==> config.mk <==
export PLATFORM = ihp-sg13g2
export DESIGN_NAME = uart_tx_fifo
export DESIGN_NICKNAME = d
export VERILOG_FILES = /design/src/rtl/uart_tx_fifo.sv
export SDC_FILE = /design/constraint.sdc
export NUM_CORES = 1
export LEC_CHECK = 0
export ABC_CLOCK_PERIOD_IN_PS = 1850
export BUFFER_PORTS_ARGS = -buffer_cell sg13g2_buf_2
export CAP_MARGIN = 20
export CORE_MARGIN = 22
export CORE_UTILIZATION = 35
export CTS_BUF_LIST = sg13g2_buf_16
export CTS_CLUSTER_DIAMETER = 100
export DETAILED_ROUTE_END_ITERATION = 8
export SYNTH_ARGS = -nofsm -noshare
export SYNTH_HDL_FRONTEND = slang
export SYNTH_SLANG_ARGS = --single-unit
==> constraint.sdc <==
create_clock -name clk -period 1.85 [get_ports clk]
set_clock_uncertainty 0.1 [all_clocks]
set_input_delay 0.0925 -clock clk [delete_from_list [all_inputs] [get_ports clk]]
set_output_delay 0.0925 -clock clk [all_outputs]
set_load 0.1 [all_outputs]
==> src/rtl/uart_tx_fifo.sv <==
// UART transmitter with an internal TX FIFO and CTS flow control.
// Frames: start, DATA_BITS LSB first, optional parity, 1 or 2 stop bits.
module uart_tx_fifo #(
    parameter int unsigned CLK_FREQ   = 27_000_000,
    parameter int unsigned BAUD_RATE  = 115200,
    parameter int unsigned DATA_BITS  = 8,
    parameter int unsigned PARITY     = 0,
    parameter int unsigned STOP_BITS  = 1,
    parameter int unsigned FIFO_DEPTH = 16
) (
    input  logic                          clk,
    input  logic                          rst_n,
    input  logic [DATA_BITS-1:0]          tx_data,
    input  logic                          tx_valid,
    output logic                          tx_ready,
    input  logic                          cts_n,
    output logic                          tx_pin,
    output logic                          tx_busy,
    output logic [$clog2(FIFO_DEPTH):0]   fifo_count
);

    localparam int unsigned CLKS_PER_BIT = CLK_FREQ / BAUD_RATE;
    localparam int unsigned AW           = $clog2(FIFO_DEPTH);
    localparam logic [15:0] BAUD_LAST    = 16'(CLKS_PER_BIT - 1);
    localparam logic [3:0]  DATA_LAST    = 4'(DATA_BITS - 1);
    localparam logic [3:0]  STOP_LAST    = 4'(STOP_BITS - 1);

    typedef enum logic [2:0] {
        StIdle,
        StStart,
        StData,
        StParity,
        StStop
    } state_e;

    // ---------------------------------------------------------------- FIFO
    logic [DATA_BITS-1:0] mem [FIFO_DEPTH];
    logic [AW:0]          wr_ptr_q, rd_ptr_q;
    logic                 fifo_empty, fifo_full;
    logic                 push, pop;
    logic [DATA_BITS-1:0] rd_data;

    assign fifo_empty = (wr_ptr_q == rd_ptr_q);
    assign fifo_full  = (wr_ptr_q[AW] != rd_ptr_q[AW]) &&
                        (wr_ptr_q[AW-1:0] == rd_ptr_q[AW-1:0]);
    assign push       = tx_valid && !fifo_full;
    assign rd_data    = mem[rd_ptr_q[AW-1:0]];
    assign tx_ready   = !fifo_full;
    assign fifo_count = wr_ptr_q - rd_ptr_q;

    always_ff @(posedge clk) begin
        if (push) begin
            mem[wr_ptr_q[AW-1:0]] <= tx_data;
        end
    end

    always_ff @(posedge clk or negedge rst_n) begin
        if (!rst_n) begin
            wr_ptr_q <= '0;
            rd_ptr_q <= '0;
        end else begin
            if (push) begin
                wr_ptr_q <= wr_ptr_q + 1'b1;
            end
            if (pop) begin
                rd_ptr_q <= rd_ptr_q + 1'b1;
            end
        end
    end

    // ------------------------------------------------------ CTS synchroniser
    logic cts_meta_q, cts_sync_q;

    always_ff @(posedge clk or negedge rst_n) begin
        if (!rst_n) begin
            cts_meta_q <= 1'b1;
            cts_sync_q <= 1'b1;
        end else begin
            cts_meta_q <= cts_n;
            cts_sync_q <= cts_meta_q;
        end
    end

    // ------------------------------------------------------------------ FSM
    state_e               state_q, state_d;
    logic [15:0]          baud_q, baud_d;
    logic [3:0]           bit_q, bit_d;
    logic [DATA_BITS-1:0] shift_q, shift_d;
    logic                 par_q, par_d;
    logic                 pin_q, pin_d;
    logic                 busy_q, busy_d;
    logic                 can_start, bit_end;

    assign can_start = !fifo_empty && !cts_sync_q;
    assign bit_end   = (baud_q == BAUD_LAST);

    always_comb begin
        state_d = state_q;
        baud_d  = baud_q;
        bit_d   = bit_q;
        shift_d = shift_q;
        par_d   = par_q;
        pop     = 1'b0;

        case (state_q)
            StIdle: begin
                baud_d = '0;
                bit_d  = '0;
            end
            default: begin
                baud_d = bit_end ? 16'd0 : baud_q + 16'd1;
            end
        endcase

        case (state_q)
            StIdle: begin
                if (can_start) begin
                    state_d = StStart;
                    pop     = 1'b1;
                end
            end
            StStart: begin
                if (bit_end) begin
                    state_d = StData;
                end
            end
            StData: begin
                if (bit_end) begin
                    shift_d = shift_q >> 1;
                    if (bit_q == DATA_LAST) begin
                        bit_d   = '0;
                        state_d = (PARITY != 0) ? StParity : StStop;
                    end else begin
                        bit_d = bit_q + 4'd1;
                    end
                end
            end
            StParity: begin
                if (bit_end) begin
                    state_d = StStop;
                end
            end
            StStop: begin
                if (bit_end) begin
                    if (bit_q == STOP_LAST) begin
                        bit_d = '0;
                        // Decide in the last stop cycle so back-to-back frames have no gap.
                        if (can_start) begin
                            state_d = StStart;
                            pop     = 1'b1;
                        end else begin
                            state_d = StIdle;
                        end
                    end else begin
                        bit_d = bit_q + 4'd1;
                    end
                end
            end
            default: begin
                state_d = StIdle;
            end
        endcase

        if (pop) begin
            shift_d = rd_data;
            par_d   = (PARITY == 2) ? ~(^rd_data) : ^rd_data;
            baud_d  = '0;
            bit_d   = '0;
        end
    end

    // Pin and busy follow the current state, one register stage behind it.
    always_comb begin
        pin_d  = 1'b1;
        busy_d = (state_q != StIdle);
        case (state_q)
            StStart:  pin_d = 1'b0;
            StData:   pin_d = shift_q[0];
            StParity: pin_d = par_q;
            default:  pin_d = 1'b1;
        endcase
    end

    always_ff @(posedge clk or negedge rst_n) begin
        if (!rst_n) begin
            state_q <= StIdle;
            baud_q  <= '0;
            bit_q   <= '0;
            shift_q <= '0;
            par_q   <= 1'b0;
            pin_q   <= 1'b1;
            busy_q  <= 1'b0;
        end else begin
            state_q <= state_d;
            baud_q  <= baud_d;
            bit_q   <= bit_d;
            shift_q <= shift_d;
            par_q   <= par_d;
            pin_q   <= pin_d;
            busy_q  <= busy_d;
        end
    end

    assign tx_pin  = pin_q;
    assign tx_busy = busy_q;

endmodule

---- Yosys cells after proc, flatten, opt, wreduce, memory -nomap -nowiden ----
Memory sizes are Yosys's and may differ from the RTL's.
Cells that the tools add are included.
storage, ports and cells
  bits in registers ....................... 46
  latch bits .............................. 0
  RAM bits ................................ 128
  bits in read-only memories .............. 0
  input port bits ......................... 12
  output and inout bits ................... 8
  memories kept ........................... 1
memory list
  memory  depth  bits a word  rd ports  clocked after Yosys merged registers in  wr ports  line  source
  mem     16     8            1         0                                        1         37    logic [DATA_BITS-1:0] mem [FIFO_DEPTH];
cells by class
  add/subtract/negate cells ............... 5
  $mul .................................... 0
  divide/modulo/power cells ............... 0
  order comparisons ....................... 0
  equal/unequal tests ..................... 16
  shifts and indexed selects .............. 0
  mux-type cells .......................... 29
  bitwise logic cells ..................... 0
  reductions and logical operators ........ 14
operators by type and width
  operator                                         number
  2-to-1 mux 16 bit                                3
  2-to-1 mux 4 bit                                 6
  2-to-1 mux 8 bit                                 3
  2-to-1 mux 3 bit                                 7
  adder 16 x 1 -> 16 bit (second input constant)   1
  == test 16 x 8 -> 1 bit (second input constant)  1
  case mux 3 bit (5 select lines)                  1
  != test 2 bit (second input constant)            7
  adder 5 x 1 -> 5 bit (second input constant)     2
  case mux 4 bit (2 select lines)                  1
  parity 8 bit                                     1
  AND reduction 7 bit                              1
  == test 3 x 2 -> 1 bit (second input constant)   2
  2-to-1 mux 1 bit                                 6
  == test 5 bit                                    1
  subtractor 5 bit                                 1
  adder 4 x 1 -> 4 bit (second input constant)     1
  == test 4 x 3 -> 1 bit (second input constant)   1
  == test 4 bit                                    1
  logical NOT 4 bit                                1
  nonzero test 2 bit                               2
  == test 3 x 1 -> 1 bit (second input constant)   1
  == test 3 bit (second input constant)            1
  logical AND 1 bit                                3
  other kinds (7)                                  9

---- Logic depth before layout (Yosys ltp) ----
Gate-level depths: netlist of run 1.
  depth after elaboration ................. 9
  depth in mapped cells ................... 10

---- Least setup slack after synthesis of run 1 ----
Ideal clock, no wire load.
  path kind ............................... flip-flop to flip-flop
  start ................................... register rd_ptr_q[3]
  end ..................................... memory mem[15][0]
  setup time .............................. 0.122 ns
  arrival time ............................ 1.703 ns
  path slack .............................. -0.075 ns
  stages on the path, launching flop included .. 10
  path through ............................ dfrbpq_1 > buf_2 > xnor2_1 > and4_1 > nand2b_1 > nand3_1 > nor2_2 > nand3_1 > buf_4 > mux2_1
on the way
  word-level cells in the longest chain between the ends .. 6
RTL lines
  item                                    line  source
  start: declaration                      38    logic [AW:0] wr_ptr_q, rd_ptr_q;
  start signal: assignment                66    rd_ptr_q <= rd_ptr_q + 1'b1;
  == test 4 bit                           45    (wr_ptr_q[AW-1:0] == rd_ptr_q[AW-1:0]);
  logical AND 1 bit                       44    assign fifo_full = (wr_ptr_q[AW] != rd_ptr_q[AW]) &&
  logical NOT 1 bit                       --
  net tx_ready                            15    output logic tx_ready,
  logical AND 1 bit                       46    assign push = tx_valid && !fifo_full;
  2-to-1 mux 1 bit                        52    if (push) begin
  2-to-1 mux 1 bit (not written as such)  53    mem[wr_ptr_q[AW-1:0]] <= tx_data;
  end: declaration                        37
The timed path passes the listed nets, and every way through them passes these cells.

---- Worst setup path after layout of run 1 ----
  start ................................... register rd_ptr_q[0]
  end ..................................... output fifo_count[4]
on the way
  word-level cells in the longest chain between the ends .. 1
RTL lines
  item              line  source
  subtractor 5 bit  49    assign fifo_count = wr_ptr_q - rd_ptr_q;
  end: declaration  19    output logic [$clog2(FIFO_DEPTH):0] fifo_count
Every way passes these cells.

==> results of run 1 <==
## stage by stage
stage               TNS (ps)  area (sq um)  total power, W  hold WS [ps]
floorplan               -880         16500          0.0122          43.3
global placement           0         16500          0.0131          91.7
detailed placement         0         16500          0.0132          85.7
CTS                        0         19000          0.0186          48.8
global route           -3.87         19100          0.0193          24.9
finish                     0         19100          0.0185          62.8
## synth_stat cells (14+ instances only)
cell / number
a21oi_1: 22
buf_1: 27
buf_4: 21
dfrbpq_1: 174
mux2_1: 150
mux4_1: 34
nand2_1: 19
nand3_1: 14
nor2_1: 36
nor2b_1: 14
xnor2_1: 33
## state kept, by name (all words and copies together), names as in the netlist
| signal | cells |
|---|---|
| baud_q | 16 |
| bit_q | 4 |
| cts_meta_q | 1 |
| cts_sync_q | 1 |
| mem | 128 |
| par_q | 1 |
| rd_ptr_q | 5 |
| shift_q | 8 |
| state_q | 3 |
| tx_busy | 1 |
| tx_pin | 1 |
| wr_ptr_q | 5 |
## report_power, final
group          total [W]  internal, W  switching, W
Combinational    0.00533      0.00284       0.00249
Sequential       0.00787      0.00730      0.000569
Clock            0.00530      0.00386       0.00144
Total             0.0185       0.0140       0.00450
## layer usage
| metal | track usage [%] | share of wire, % | up-vias |
|---|---|---|---|
| Metal1 | - | - | 2769 |
| Metal4 | 0 | 0.61 | 0 |
| Metal5 | 0 | 0 | - |
| Metal2 | 12.2 | 52 | 2272 |
| Metal3 | 8.96 | 47 | 24 |
## critical path: cells and delay by family (launching register included)
kind	cells	cell delay [ps]
flops	1	220
compound gates	3	340
xor+xnor	1	150
simple gates	2	230
buf+inv	2	320
## cells in the final DEF, fill, tap and decap left out, types with 2 or more instances in the layout
master	n
dfrbpq_1	174
mux2_1	150
tiehi	128
buf_1	57
buf_16	49
nor2_1	36
mux4_1	34
buf_2	34
xnor2_1	33
inv_1	25
a21oi_1	20
nand2_1	19
nor2b_1	14
nand3_1	14
xor2_1	11
nand2b_1	9
o21ai_1	9
dlygate4sd3_1	9
nor3_1	7
buf_4	7
and2_1	5
nand4_1	5
buf_8	4
and4_1	3
nand3b_1	3
and2_2	3
a21oi_2	2
and3_1	2
or4_1	2
nor3_2	2
nor4_1	2
a21o_1	2
a22oi_1	2
## worst paths after layout
| path | end | slack (ps) | cells past startpoint |
|---|---|---|---|
| worst max register to register | rd_ptr_q[4] | 150 | 8 |
| max in group asynchronous | rd_ptr_q[2] | 870 | 4 |
| min in group asynchronous | baud_q[6] | 260 | 2 |
| worst min-delay path | mem[13][0] | 60 | 3 |
| worst min register to register | cts_sync_q | 100 | 0 |
| worst max-delay path | fifo_count[4] | 110 | 8 |
## logic make-up after synthesis
kind of cell	synth area share [%]
mux	26.0
buf+inv	5.03
compound gates	2.22
other cells	0.0469
flops	55.1
xor+xnor	4.13
simple gates	7.50
## final cells by class
class,count,share of cell area (%)
flip-flops and latches,174,44.7
multi-input cells,394,32.4
clock buffers,49,11.7
repair buffers,111,5.59
tie cells,128,4.88
clock inverters,14,0.400
inverters,11,0.314
## timing repair
item | in CTS | in global routing
gates resized for setup | 3 | 8
hold buffers | 9 | 0
endpoints found under the setup margin | 1 | 24
pin swaps | 0 | 1
setup buffers | 0 | 3
hold endpoints to repair | 19 | 0
==> metrics.md, run 1 <==
| Metric | Value |
|---|---|
| Final routed DRC violation total | `0` |
| Placed Instances | `806` |
| Count of different cell masters after synthesis | `34` |
| Routed Metal2 length | `12,800 um` |
| Post-route ant nets | `0` |
| Peak per-stage delay on the critical path | `220 ps` |
| Worst-Skew Late Latency | `290 ps` |
| Syn Std Cell Area | `15,500 sq um` |
| Hold Startpoint | `tx_data[0]` |
| Violated checks | `fanout limit` |
| Initial antenna violation count | `0` |
| Startpoint types | `register` |
| Syn-to-layout area delta | `23.2%` |
| Overall die width | `254 um` |
| Area contributors post-synth | `dfrbpq_1, mux2_1, mux4_1, xnor2_1, buf_4` |
| H-tree Lvls | `5` |
| Sequential area share after synthesis | `55.1%` |
| Crit-path cells | `buf_4 > nor2b_1 > a21oi_2 > a21oi_2 > nor2_1 > o21ai_1 > xnor2_1 > buf_8` |
| Synth top area share | `55.1%` |
| GRT Overall Usage | `5.21%` |
| Tmin final | `1740 ps` |
| Starting Density | `35.5%` |
| DP HPWL | `17,400 um` |
| Multi-input gate area | `6170 sq um` |
| I/O Buffers | `19` |
| Max FO, Critical Path | `7` |
| Root Buffer | `buf_16` |
| Final nets | `881` |
| Crit share post-route | `93.9%` |
| Vias in the first global route | `5,681` |
| Diodes inserted | `0` |
| Leak | `1690 nW` |
| Routed vias | `5,065` |
| Kind of critical path | `reg2out` |
| Vias per Instance | `5.75` |
| Clk pin slew, worst setup/hold paths | `20 ps` |
| Pin count of the biggest net entering global routing | `17` |
| Worst EP required | `1660 ps` |
| Max-fanout violation count | `1` |
| Post-Syn Area per Cell | `24.0 sq um` |
| Fin. Hold Viols | `0` |
| Final GP Congestion | `0.489` |
| Cells after Synth | `644` |
| WL/cell | `27.9 um` |
| Max-cap violations | `0` |
| Area leader, netlist | `dfrbpq_1` |
| Tightest Hold Check Type | `in2reg` |
| Post-Place Setup Slack | `83.0 ps` |
| CTS Buffer Depth | `3` |
| DR iter-0 viols | `195` |
| Drt first pass iters | `4` |
| Slowest cell on the critical path | `dfrbpq_1` |
| FF/Latch Area | `8520 sq um` |
| Slew HR | `85.5%` |
| Ys Warns | `1` |
| Final non-filler cell total | `881` |
| CP startpoint | `rd_ptr_q[0]` |
| Worst vdd ir | `0.0135 V` |
| WL Metal3 | `11,600 um` |
| Grt total ovfl | `0` |
| Reg-to-Reg Start | `baud_q[9]` |
| Final core occ | `43.7%` |
| Tapcell Cnt | `0` |
| First-pass GRT wire length | `38,700 um` |
| Routed wl Metal4 | `151 um` |
| Ports | `20` |
| Final Setup Violations | `0` |
| CTS tree | `done` |
| CTS Buf Count | `49` |
| Cell repeated most along the worst path | `a21oi_2` |
| Share of layout cells above drive strength 1 | `11.7%` |
| #FFs+latches synth | `174` |
| PwrDens | `971 nW/um^2` |
| Core area | `43,600 sq um` |
| Status | `complete, but fails checks` |
| Critical Path End Type | `output pin` |
| Die Height | `254 um` |
| Worst slew pin tran | `364 ps` |
| Fillers | `2,438` |
| CP arrival | `1540 ps` |
| Die ar. | `64,600 sq um` |
| Final wirelength | `24,600 um` |
| Clock sink total | `174` |
| Max Freq | `0.576 GHz` |
| Max Slew Vio Count | `0` |
| Worst setup margin | `113 ps` |
| Post-synth top flop | `dfrbpq_1` |
| # rows | `55` |
Note: power is estimated with default switching activity, not from simulation.
==> inputs of run 2 (changes only) <==
Settings changed: ABC_CLOCK_PERIOD_IN_PS 1850 to 1600.
Clock period 1.85 ns to 1.6 ns, I/O delays scaled along.
==> metrics.md, run 2 (synthesis results as in run 1) <==
| Metric | Value |
|---|---|
| Hold Path Stages | `3 (unchanged)` |
| Startpoint types | `register (unchanged)` |
| Leak | `1630 nW (was 1690 nW)` |
| Post-Place Setup Slack | `-87.3 ps (was 83.0 ps)` |
| R2r setup slk | `-10 ps (was 150 ps)` |
| FF/Latch Area | `8530 sq um (was 8520 sq um)` |
| Max FFs per register | `128 (unchanged)` |
| I/O Buffers | `19 (unchanged)` |
| Fillers | `2,391 (was 2,438)` |
| First-pass GRT wire length | `40,800 um (was 38,700 um)` |
| Routed vias | `5,459 (was 5,065)` |
| Kind of critical path | `reg2reg (was reg2out)` |
| CP bufs+invs | `2 (unchanged)` |
| Max-fanout violation count | `1 (unchanged)` |
| Max FO, Critical Path | `5 (was 7)` |
| Initial antenna violation count | `0 (unchanged)` |
| Die Height | `254 um (unchanged)` |
| H-tree Lvls | `5 (unchanged)` |
| RSZ-0062 raised after global routing | `yes` |
| PwrDens | `1120 nW/um^2 (was 971 nW/um^2)` |
| CTS tree | `done (unchanged)` |
| Multi-input gate area | `6300 sq um (was 6170 sq um)` |
| Grt total ovfl | `0 (unchanged)` |
| Final nets | `947 (was 881)` |
| Critical Path End Type | `register (was output pin)` |
| Worst vdd ir | `0.0155 V (was 0.0135 V)` |
| WL/cell | `28.3 um (was 27.9 um)` |
| Diodes inserted | `0 (unchanged)` |
| Final GP Congestion | `0.476 (was 0.489)` |
| Drt first pass iters | `4 (unchanged)` |
| Core area | `43,600 sq um (unchanged)` |
| Vias in the first global route | `5,951 (was 5,681)` |
| Final wirelength | `26,800 um (was 24,600 um)` |
| GRT Overall Usage | `5.50% (was 5.21%)` |
| R2R cell count | `9 (was 8)` |
| WL Metal3 | `11,900 um (was 11,600 um)` |
| CTS Buf Count | `49 (unchanged)` |
| Worst EP required | `1660 ps (about the same)` |
| Crit-path cells | `buf_16 > buf_2 > mux4_1 > mux2_1 > xnor2_1 > mux2_1 > xnor2_1 > xnor2_1 > o21ai_1 (was buf_4 > nor2b_1 > a21oi_2 > a21oi_2 > nor2_1 > o21ai_1 > xnor2_1 > buf_8)` |
| Switching pwr | `0.00558 W (was 0.00450 W)` |
| Clock power frac | `27.0% (was 28.7%)` |
| Vias per Instance | `5.76 (was 5.75)` |
| Seq pwr share | `40.1% (was 42.6%)` |
| Post-route ant nets | `0 (unchanged)` |
| Slew HR | `85.9% (was 85.5%)` |
| # rows | `55 (unchanged)` |
| Tapcell Cnt | `0 (unchanged)` |
| Worst slew pin tran | `355 ps (was 364 ps)` |
| Sw frac | `24.5% (was 24.3%)` |
| Clk pin slew, worst setup/hold paths | `20 ps (about the same)` |
| Worst-Skew Late Latency | `290 ps (about the same)` |
| DR iter-0 viols | `159 (was 195)` |
| Most common cell after layout, fill and taps aside | `dfrbpq_1 (unchanged)` |
| Most frequent cells in the layout | `dfrbpq_1, mux2_1, tiehi, buf_1, buf_16 (unchanged)` |
| Hold endpoint | `mem[5][7] (was mem[13][0])` |
| Delay-heaviest family, CP | `multiplexers (was compound AO/OA/AOI/OAI gates)` |
| Starting Density | `35.5% (unchanged)` |
| Reg-to-reg critical path endpoint | `par_q (was rd_ptr_q[4])` |
| Pin count of the biggest net entering global routing | `17 (unchanged)` |
| Max Freq | `0.620 GHz` |
| Tightest Hold Check Type | `in2reg (unchanged)` |
| Cell repeated most along the worst path | `xnor2_1 (was a21oi_2)` |
| Violated checks | `fanout limit, setup timing (was fanout limit)` |
| Final routed DRC violation total | `0 (unchanged)` |
| DP HPWL | `18,400 um (was 17,400 um)` |
| Worst setup margin | `-12.4 ps (was 113 ps)` |
| Reg-to-Reg Start | `rd_ptr_q[1] (was baud_q[9])` |
| Comb pwr share | `32.9% (was 28.8%)` |
| Status | `complete, but fails checks (unchanged)` |
| Crit share post-route | `101%` |
| Max Slew Vio Count | `0 (unchanged)` |
| Peak per-stage delay on the critical path | `240 ps (was 220 ps)` |
| Final core occ | `46.7% (was 43.7%)` |
| Ports | `20 (unchanged)` |
| Cell internal pwr | `0.0172 W (was 0.0140 W)` |
| Clock sink total | `174 (unchanged)` |
| Root Buffer | `buf_16 (unchanged)` |
| Syn-to-layout area delta | `31.6% (was 23.2%)` |
| Share of layout cells above drive strength 1 | `16.5% (was 11.7%)` |
| Routed Metal2 length | `14,500 um (was 12,800 um)` |
| CP startpoint | `rd_ptr_q[1] (was rd_ptr_q[0])` |
| Slowest cell on the critical path | `mux4_1 (was dfrbpq_1)` |
| Hold Startpoint | `tx_data[7] (was tx_data[0])` |
| Total chip power | `0.0227 W (was 0.0185 W)` |
| Fin. Hold Viols | `0 (unchanged)` |
| Die ar. | `64,600 sq um (unchanged)` |
| Tmin final | `1610 ps` |
| Overall die width | `254 um (unchanged)` |
| CP arrival | `1670 ps (was 1540 ps)` |
| Routed wl Metal4 | `373 um (was 151 um)` |
| Final Setup Violations | `1 (was 0)` |
| Max-cap violations | `0 (unchanged)` |
| CTS Buffer Depth | `3 (unchanged)` |
run 2: cell types whose count changed in the layout (fill, tap and decap cells not counted), sizes merged:
cell | before | now
buf | 151 | 217
run 2: worst max-delay path by stage:
stage	end	cells after the start
after detailed placement	mem[12][6]	7
after CTS	par_q	9
final	par_q	9
after global routing	par_q	9
after floorplan	mem[15][0]	9
after global placement	mem[12][5]	7
run 2: through the flow:
step	std cells	instance area, sq um	setup TNS (ps)	hold slack [ps]
after CTS	925	19900	-16.8	49.0
after detailed placement	844	17300	-939	94.3
after global routing	947	20400	-5120	71.4
final	947	20400	-12.4	65.8
after global placement	844	17300	-826	91.4
after floorplan	771	16600	-32470	30.8
run 2: area by class of cell:
cell class,count,area share (%)
clock buffer,49,10.9
inverter,11,0.294
tie,128,4.56
multi-input combinational,394,31.0
clock inverter,14,0.374
timing repair buffer,177,11.0
sequential,174,41.9
run 2: power by group through the flow:
stage | clock network (W) | logic, W | registers [W]
finish | 0.00615 | 0.00747 | 0.00912
CTS | 0.00620 | 0.00712 | 0.00913
global route | 0.00639 | 0.00794 | 0.00927
detailed placement | 0 | 0.00686 | 0.00916
floorplan | 0 | 0.00521 | 0.00892
global placement | 0 | 0.00682 | 0.00918
run 2: worst register-to-register path, stage delays in order, from the launching register on:
cell	delay, ps
dfrbpq_2	230
buf_16	110
buf_2	100
mux4_1	240
mux2_1	140
xnor2_1	120
mux2_1	140
xnor2_1	110
xnor2_1	110
o21ai_1	90
run 2: repair_timing:
action                                 CTS  global route
endpoints found under the hold margin   25             0
hold buffers                             9             0
setup endpoints to repair               57           146
setup buffers                            9            24
pin swaps                                8            29
gates resized for setup                 17            41
run 2: layer usage:
layer	track usage, %	part of all wire [%]	vias up
Metal1	-	-	2917
Metal2	13.3	54	2500
Metal3	9.12	44	42
Metal4	0.0741	1.4	0
Metal5	0	0	-
==> inputs of run 3 (changes only) <==
--- a/config.mk
+++ b/config.mk
@@ -14,4 +14,5 @@
 export CTS_CLUSTER_DIAMETER = 100
 export DETAILED_ROUTE_END_ITERATION = 8
+export GPL_ROUTABILITY_DRIVEN = 0
 export SYNTH_ARGS = -nofsm -noshare
 export SYNTH_HDL_FRONTEND = slang
--- a/constraint.sdc
+++ b/constraint.sdc
@@ -3,3 +3,3 @@
 set_input_delay 0.08 -clock clk [delete_from_list [all_inputs] [get_ports clk]]
 set_output_delay 0.08 -clock clk [all_outputs]
-set_load 0.1 [all_outputs]
+set_load 0.005 [all_outputs]
==> metrics.md, run 3 (synthesis results as in run 1) <==
| Metric | Value |
|---|---|
| Total chip power | `0.0214 W (was 0.0227 W)` |
| First-pass GRT wire length | `40,400 um (was 40,800 um)` |
| Critical Path End Type | `register (unchanged)` |
| CTS Buf Count | `49 (unchanged)` |
| Core area | `43,600 sq um (unchanged)` |
| Fin. Hold Viols | `0 (unchanged)` |
| Switching pwr | `0.00474 W (was 0.00558 W)` |
| GRT Overall Usage | `5.43% (was 5.50%)` |
| Worst setup margin | `-12.6 ps (was -12.4 ps)` |
| Max Slew Vio Count | `0 (unchanged)` |
| Most frequent cells in the layout | `dfrbpq_1, mux2_1, tiehi, buf_1, buf_16 (unchanged)` |
| Initial antenna violation count | `0 (unchanged)` |
| Slowest cell on the critical path | `dfrbpq_2 (was mux4_1)` |
| DR iter-0 viols | `201 (was 159)` |
| Clock sink total | `174 (unchanged)` |
| CTS Buffer Depth | `3 (unchanged)` |
| Status | `complete, but fails checks (unchanged)` |
| Ports | `20 (unchanged)` |
| Overall die width | `254 um (unchanged)` |
| Max FO, Critical Path | `8 (was 5)` |
| DP HPWL | `18,600 um (was 18,400 um)` |
| Root Buffer | `buf_16 (unchanged)` |
| I/O Buffers | `19 (unchanged)` |
| Post-route ant nets | `0 (unchanged)` |
| Leak | `1650 nW (was 1630 nW)` |
| Startpoint types | `register (unchanged)` |
| Grt total ovfl | `0 (unchanged)` |
| Diodes inserted | `0 (unchanged)` |
| Final nets | `930 (was 947)` |
| Hold Slack | `89.7 ps (was 65.8 ps)` |
| Tightest Hold Check Type | `in2reg (unchanged)` |
| RSZ-0062 raised after global routing | `yes (unchanged)` |
| Max-fanout violation count | `1 (unchanged)` |
| Die ar. | `64,600 sq um (unchanged)` |
| Post-Place Setup Slack | `-37.0 ps (was -87.3 ps)` |
| Seq pwr share | `42.8% (was 40.1%)` |
| Pin count of the biggest net entering global routing | `17 (unchanged)` |
| Crit share post-route | `101% (about the same)` |
| Final Setup Violations | `1 (unchanged)` |
| Worst EP required | `1650 ps (was 1660 ps)` |
| Final routed DRC violation total | `0 (unchanged)` |
| Max-cap violations | `0 (unchanged)` |
| Max FFs per register | `128 (unchanged)` |
| H-tree Lvls | `5 (unchanged)` |
| Max Freq | `0.620 GHz (about the same)` |
| Clock power frac | `28.7% (was 27.0%)` |
| Tmin final | `1610 ps (about the same)` |
| Crit-path cells | `buf_16 > buf_16 > mux4_1 > mux2_1 > xnor2_1 > mux2_1 > xnor2_1 > xnor2_1 > o21ai_1 (was buf_16 > buf_2 > mux4_1 > mux2_1 > xnor2_1 > mux2_1 > xnor2_1 > xnor2_1 > o21ai_1)` |
| Cell repeated most along the worst path | `xnor2_1 (unchanged)` |
| Violated checks | `fanout limit, setup timing (unchanged)` |
| Cell internal pwr | `0.0167 W (was 0.0172 W)` |
| Die Height | `254 um (unchanged)` |
| Comb pwr share | `28.5% (was 32.9%)` |
| Final wirelength | `26,100 um (was 26,800 um)` |
| Worst slew pin tran | `329 ps (was 355 ps)` |
| Final core occ | `45.9% (was 46.7%)` |
| Worst vdd ir | `0.0110 V (was 0.0155 V)` |
| Syn-to-layout area delta | `29.3% (was 31.6%)` |
| Tapcell Cnt | `0 (unchanged)` |
| Vias per Instance | `5.71 (was 5.76)` |
| Slew HR | `86.9% (was 85.9%)` |
| Starting Density | `35.5% (unchanged)` |
| Peak per-stage delay on the critical path | `220 ps (was 240 ps)` |
| Kind of critical path | `reg2reg (unchanged)` |
| Vias in the first global route | `5,833 (was 5,951)` |
| CTS tree | `done (unchanged)` |
| CP arrival | `1670 ps (about the same)` |
| Sw frac | `22.1% (was 24.5%)` |
| Share of layout cells above drive strength 1 | `15.4% (was 16.5%)` |
| Drt first pass iters | `4 (unchanged)` |
| Routed vias | `5,312 (was 5,459)` |
| WL/cell | `28.0 um (was 28.3 um)` |
| PwrDens | `1070 nW/um^2 (was 1120 nW/um^2)` |
| Clk pin slew, worst setup/hold paths | `20 ps (about the same)` |
| # rows | `55 (unchanged)` |
| Most common cell after layout, fill and taps aside | `dfrbpq_1 (unchanged)` |
| Worst-Skew Late Latency | `290 ps (about the same)` |
## run 3: cell count changes in the layout (fill, tap and decap cells not counted), moves of 2 or more
cell     change
nor3_2       -2
nand2_1      +3
nand2_2      -3
nor2_1       +3
buf_1       -14
nor2_2       -3
buf_16       -6
nor3_1       +2
nor2b_2      -2
nor2b_1      +2
a21oi_2      +2
buf_8        +2
a21oi_1      -2
## run 3: critical path: cells and delay by family, from the launching register on
family	cells	cell delay [ps]
multiplexers	3	520
buffers and inverters	2	180
XOR/XNOR	3	360
AO/OA/AOI/OAI	1	90
flip-flops	1	220
## run 3: worst paths after layout
kind	depth (start not counted)	from	to	slack (ps)
setup / recovery	9	rd_ptr_q[1]	par_q	-10
hold / removal	3	tx_data[0]	mem[6][0]	90
setup reg to reg	9	rd_ptr_q[1]	par_q	-10
hold reg to reg	0	cts_meta_q	cts_sync_q	100
max in group asynchronous	4	rst_n	rd_ptr_q[1]	620
min in group asynchronous	2	rst_n	baud_q[11]	290
## run 3: repair_timing
action | in CTS | in global routing
setup buffers | 4 | 11
setup endpoints to repair | 11 | 139
hold buffers | 10 | 0
pin swaps | 1 | 12
endpoints found under the hold margin | 30 | 0
gates resized for setup | 15 | 32
## run 3: final cells by class
| cell class | count | area, sq um |
|---|---|---|
| multi-input combinational | 394 | 6260 |
| clock inverter | 14 | 76.2 |
| clock buffer | 49 | 2220 |
| tie | 128 | 929 |
| fill | 2400 | 23600 |
| sequential | 174 | 8530 |
| inverter | 11 | 59.9 |
| timing repair buffer | 160 | 1930 |
## run 3: stage by stage
stage	TNS, ps	cell area (sq um)	std cells
2_1_floorplan	0	16400	771
3_3_place_gp	-127	17100	842
3_5_place_dp	-130	17100	842
4_1_cts	-12.4	19800	919
5_1_grt	-513	20000	930
6_report	-12.6	20000	930
## run 3: power groups by stage
stage / Clock [W] / Combinational, W / Sequential [W]
5_1_grt: 0.00641 / 0.00659 / 0.00932
6_report: 0.00615 / 0.00611 / 0.00916
4_1_cts: 0.00619 / 0.00600 / 0.00918
3_5_place_dp: 0 / 0.00580 / 0.00920
3_3_place_gp: 0 / 0.00575 / 0.00919
2_1_floorplan: 0 / 0.00440 / 0.00887
## run 3: layer usage
| layer | routed length [um] | track usage [%] | vias up |
|---|---|---|---|
| Metal5 | 0 | 0 | - |
| Metal4 | 157 | 0 | 0 |
| Metal3 | 11700 | 9.05 | 42 |
| Metal2 | 14200 | 13.1 | 2403 |
| Metal1 | - | - | 2867 |
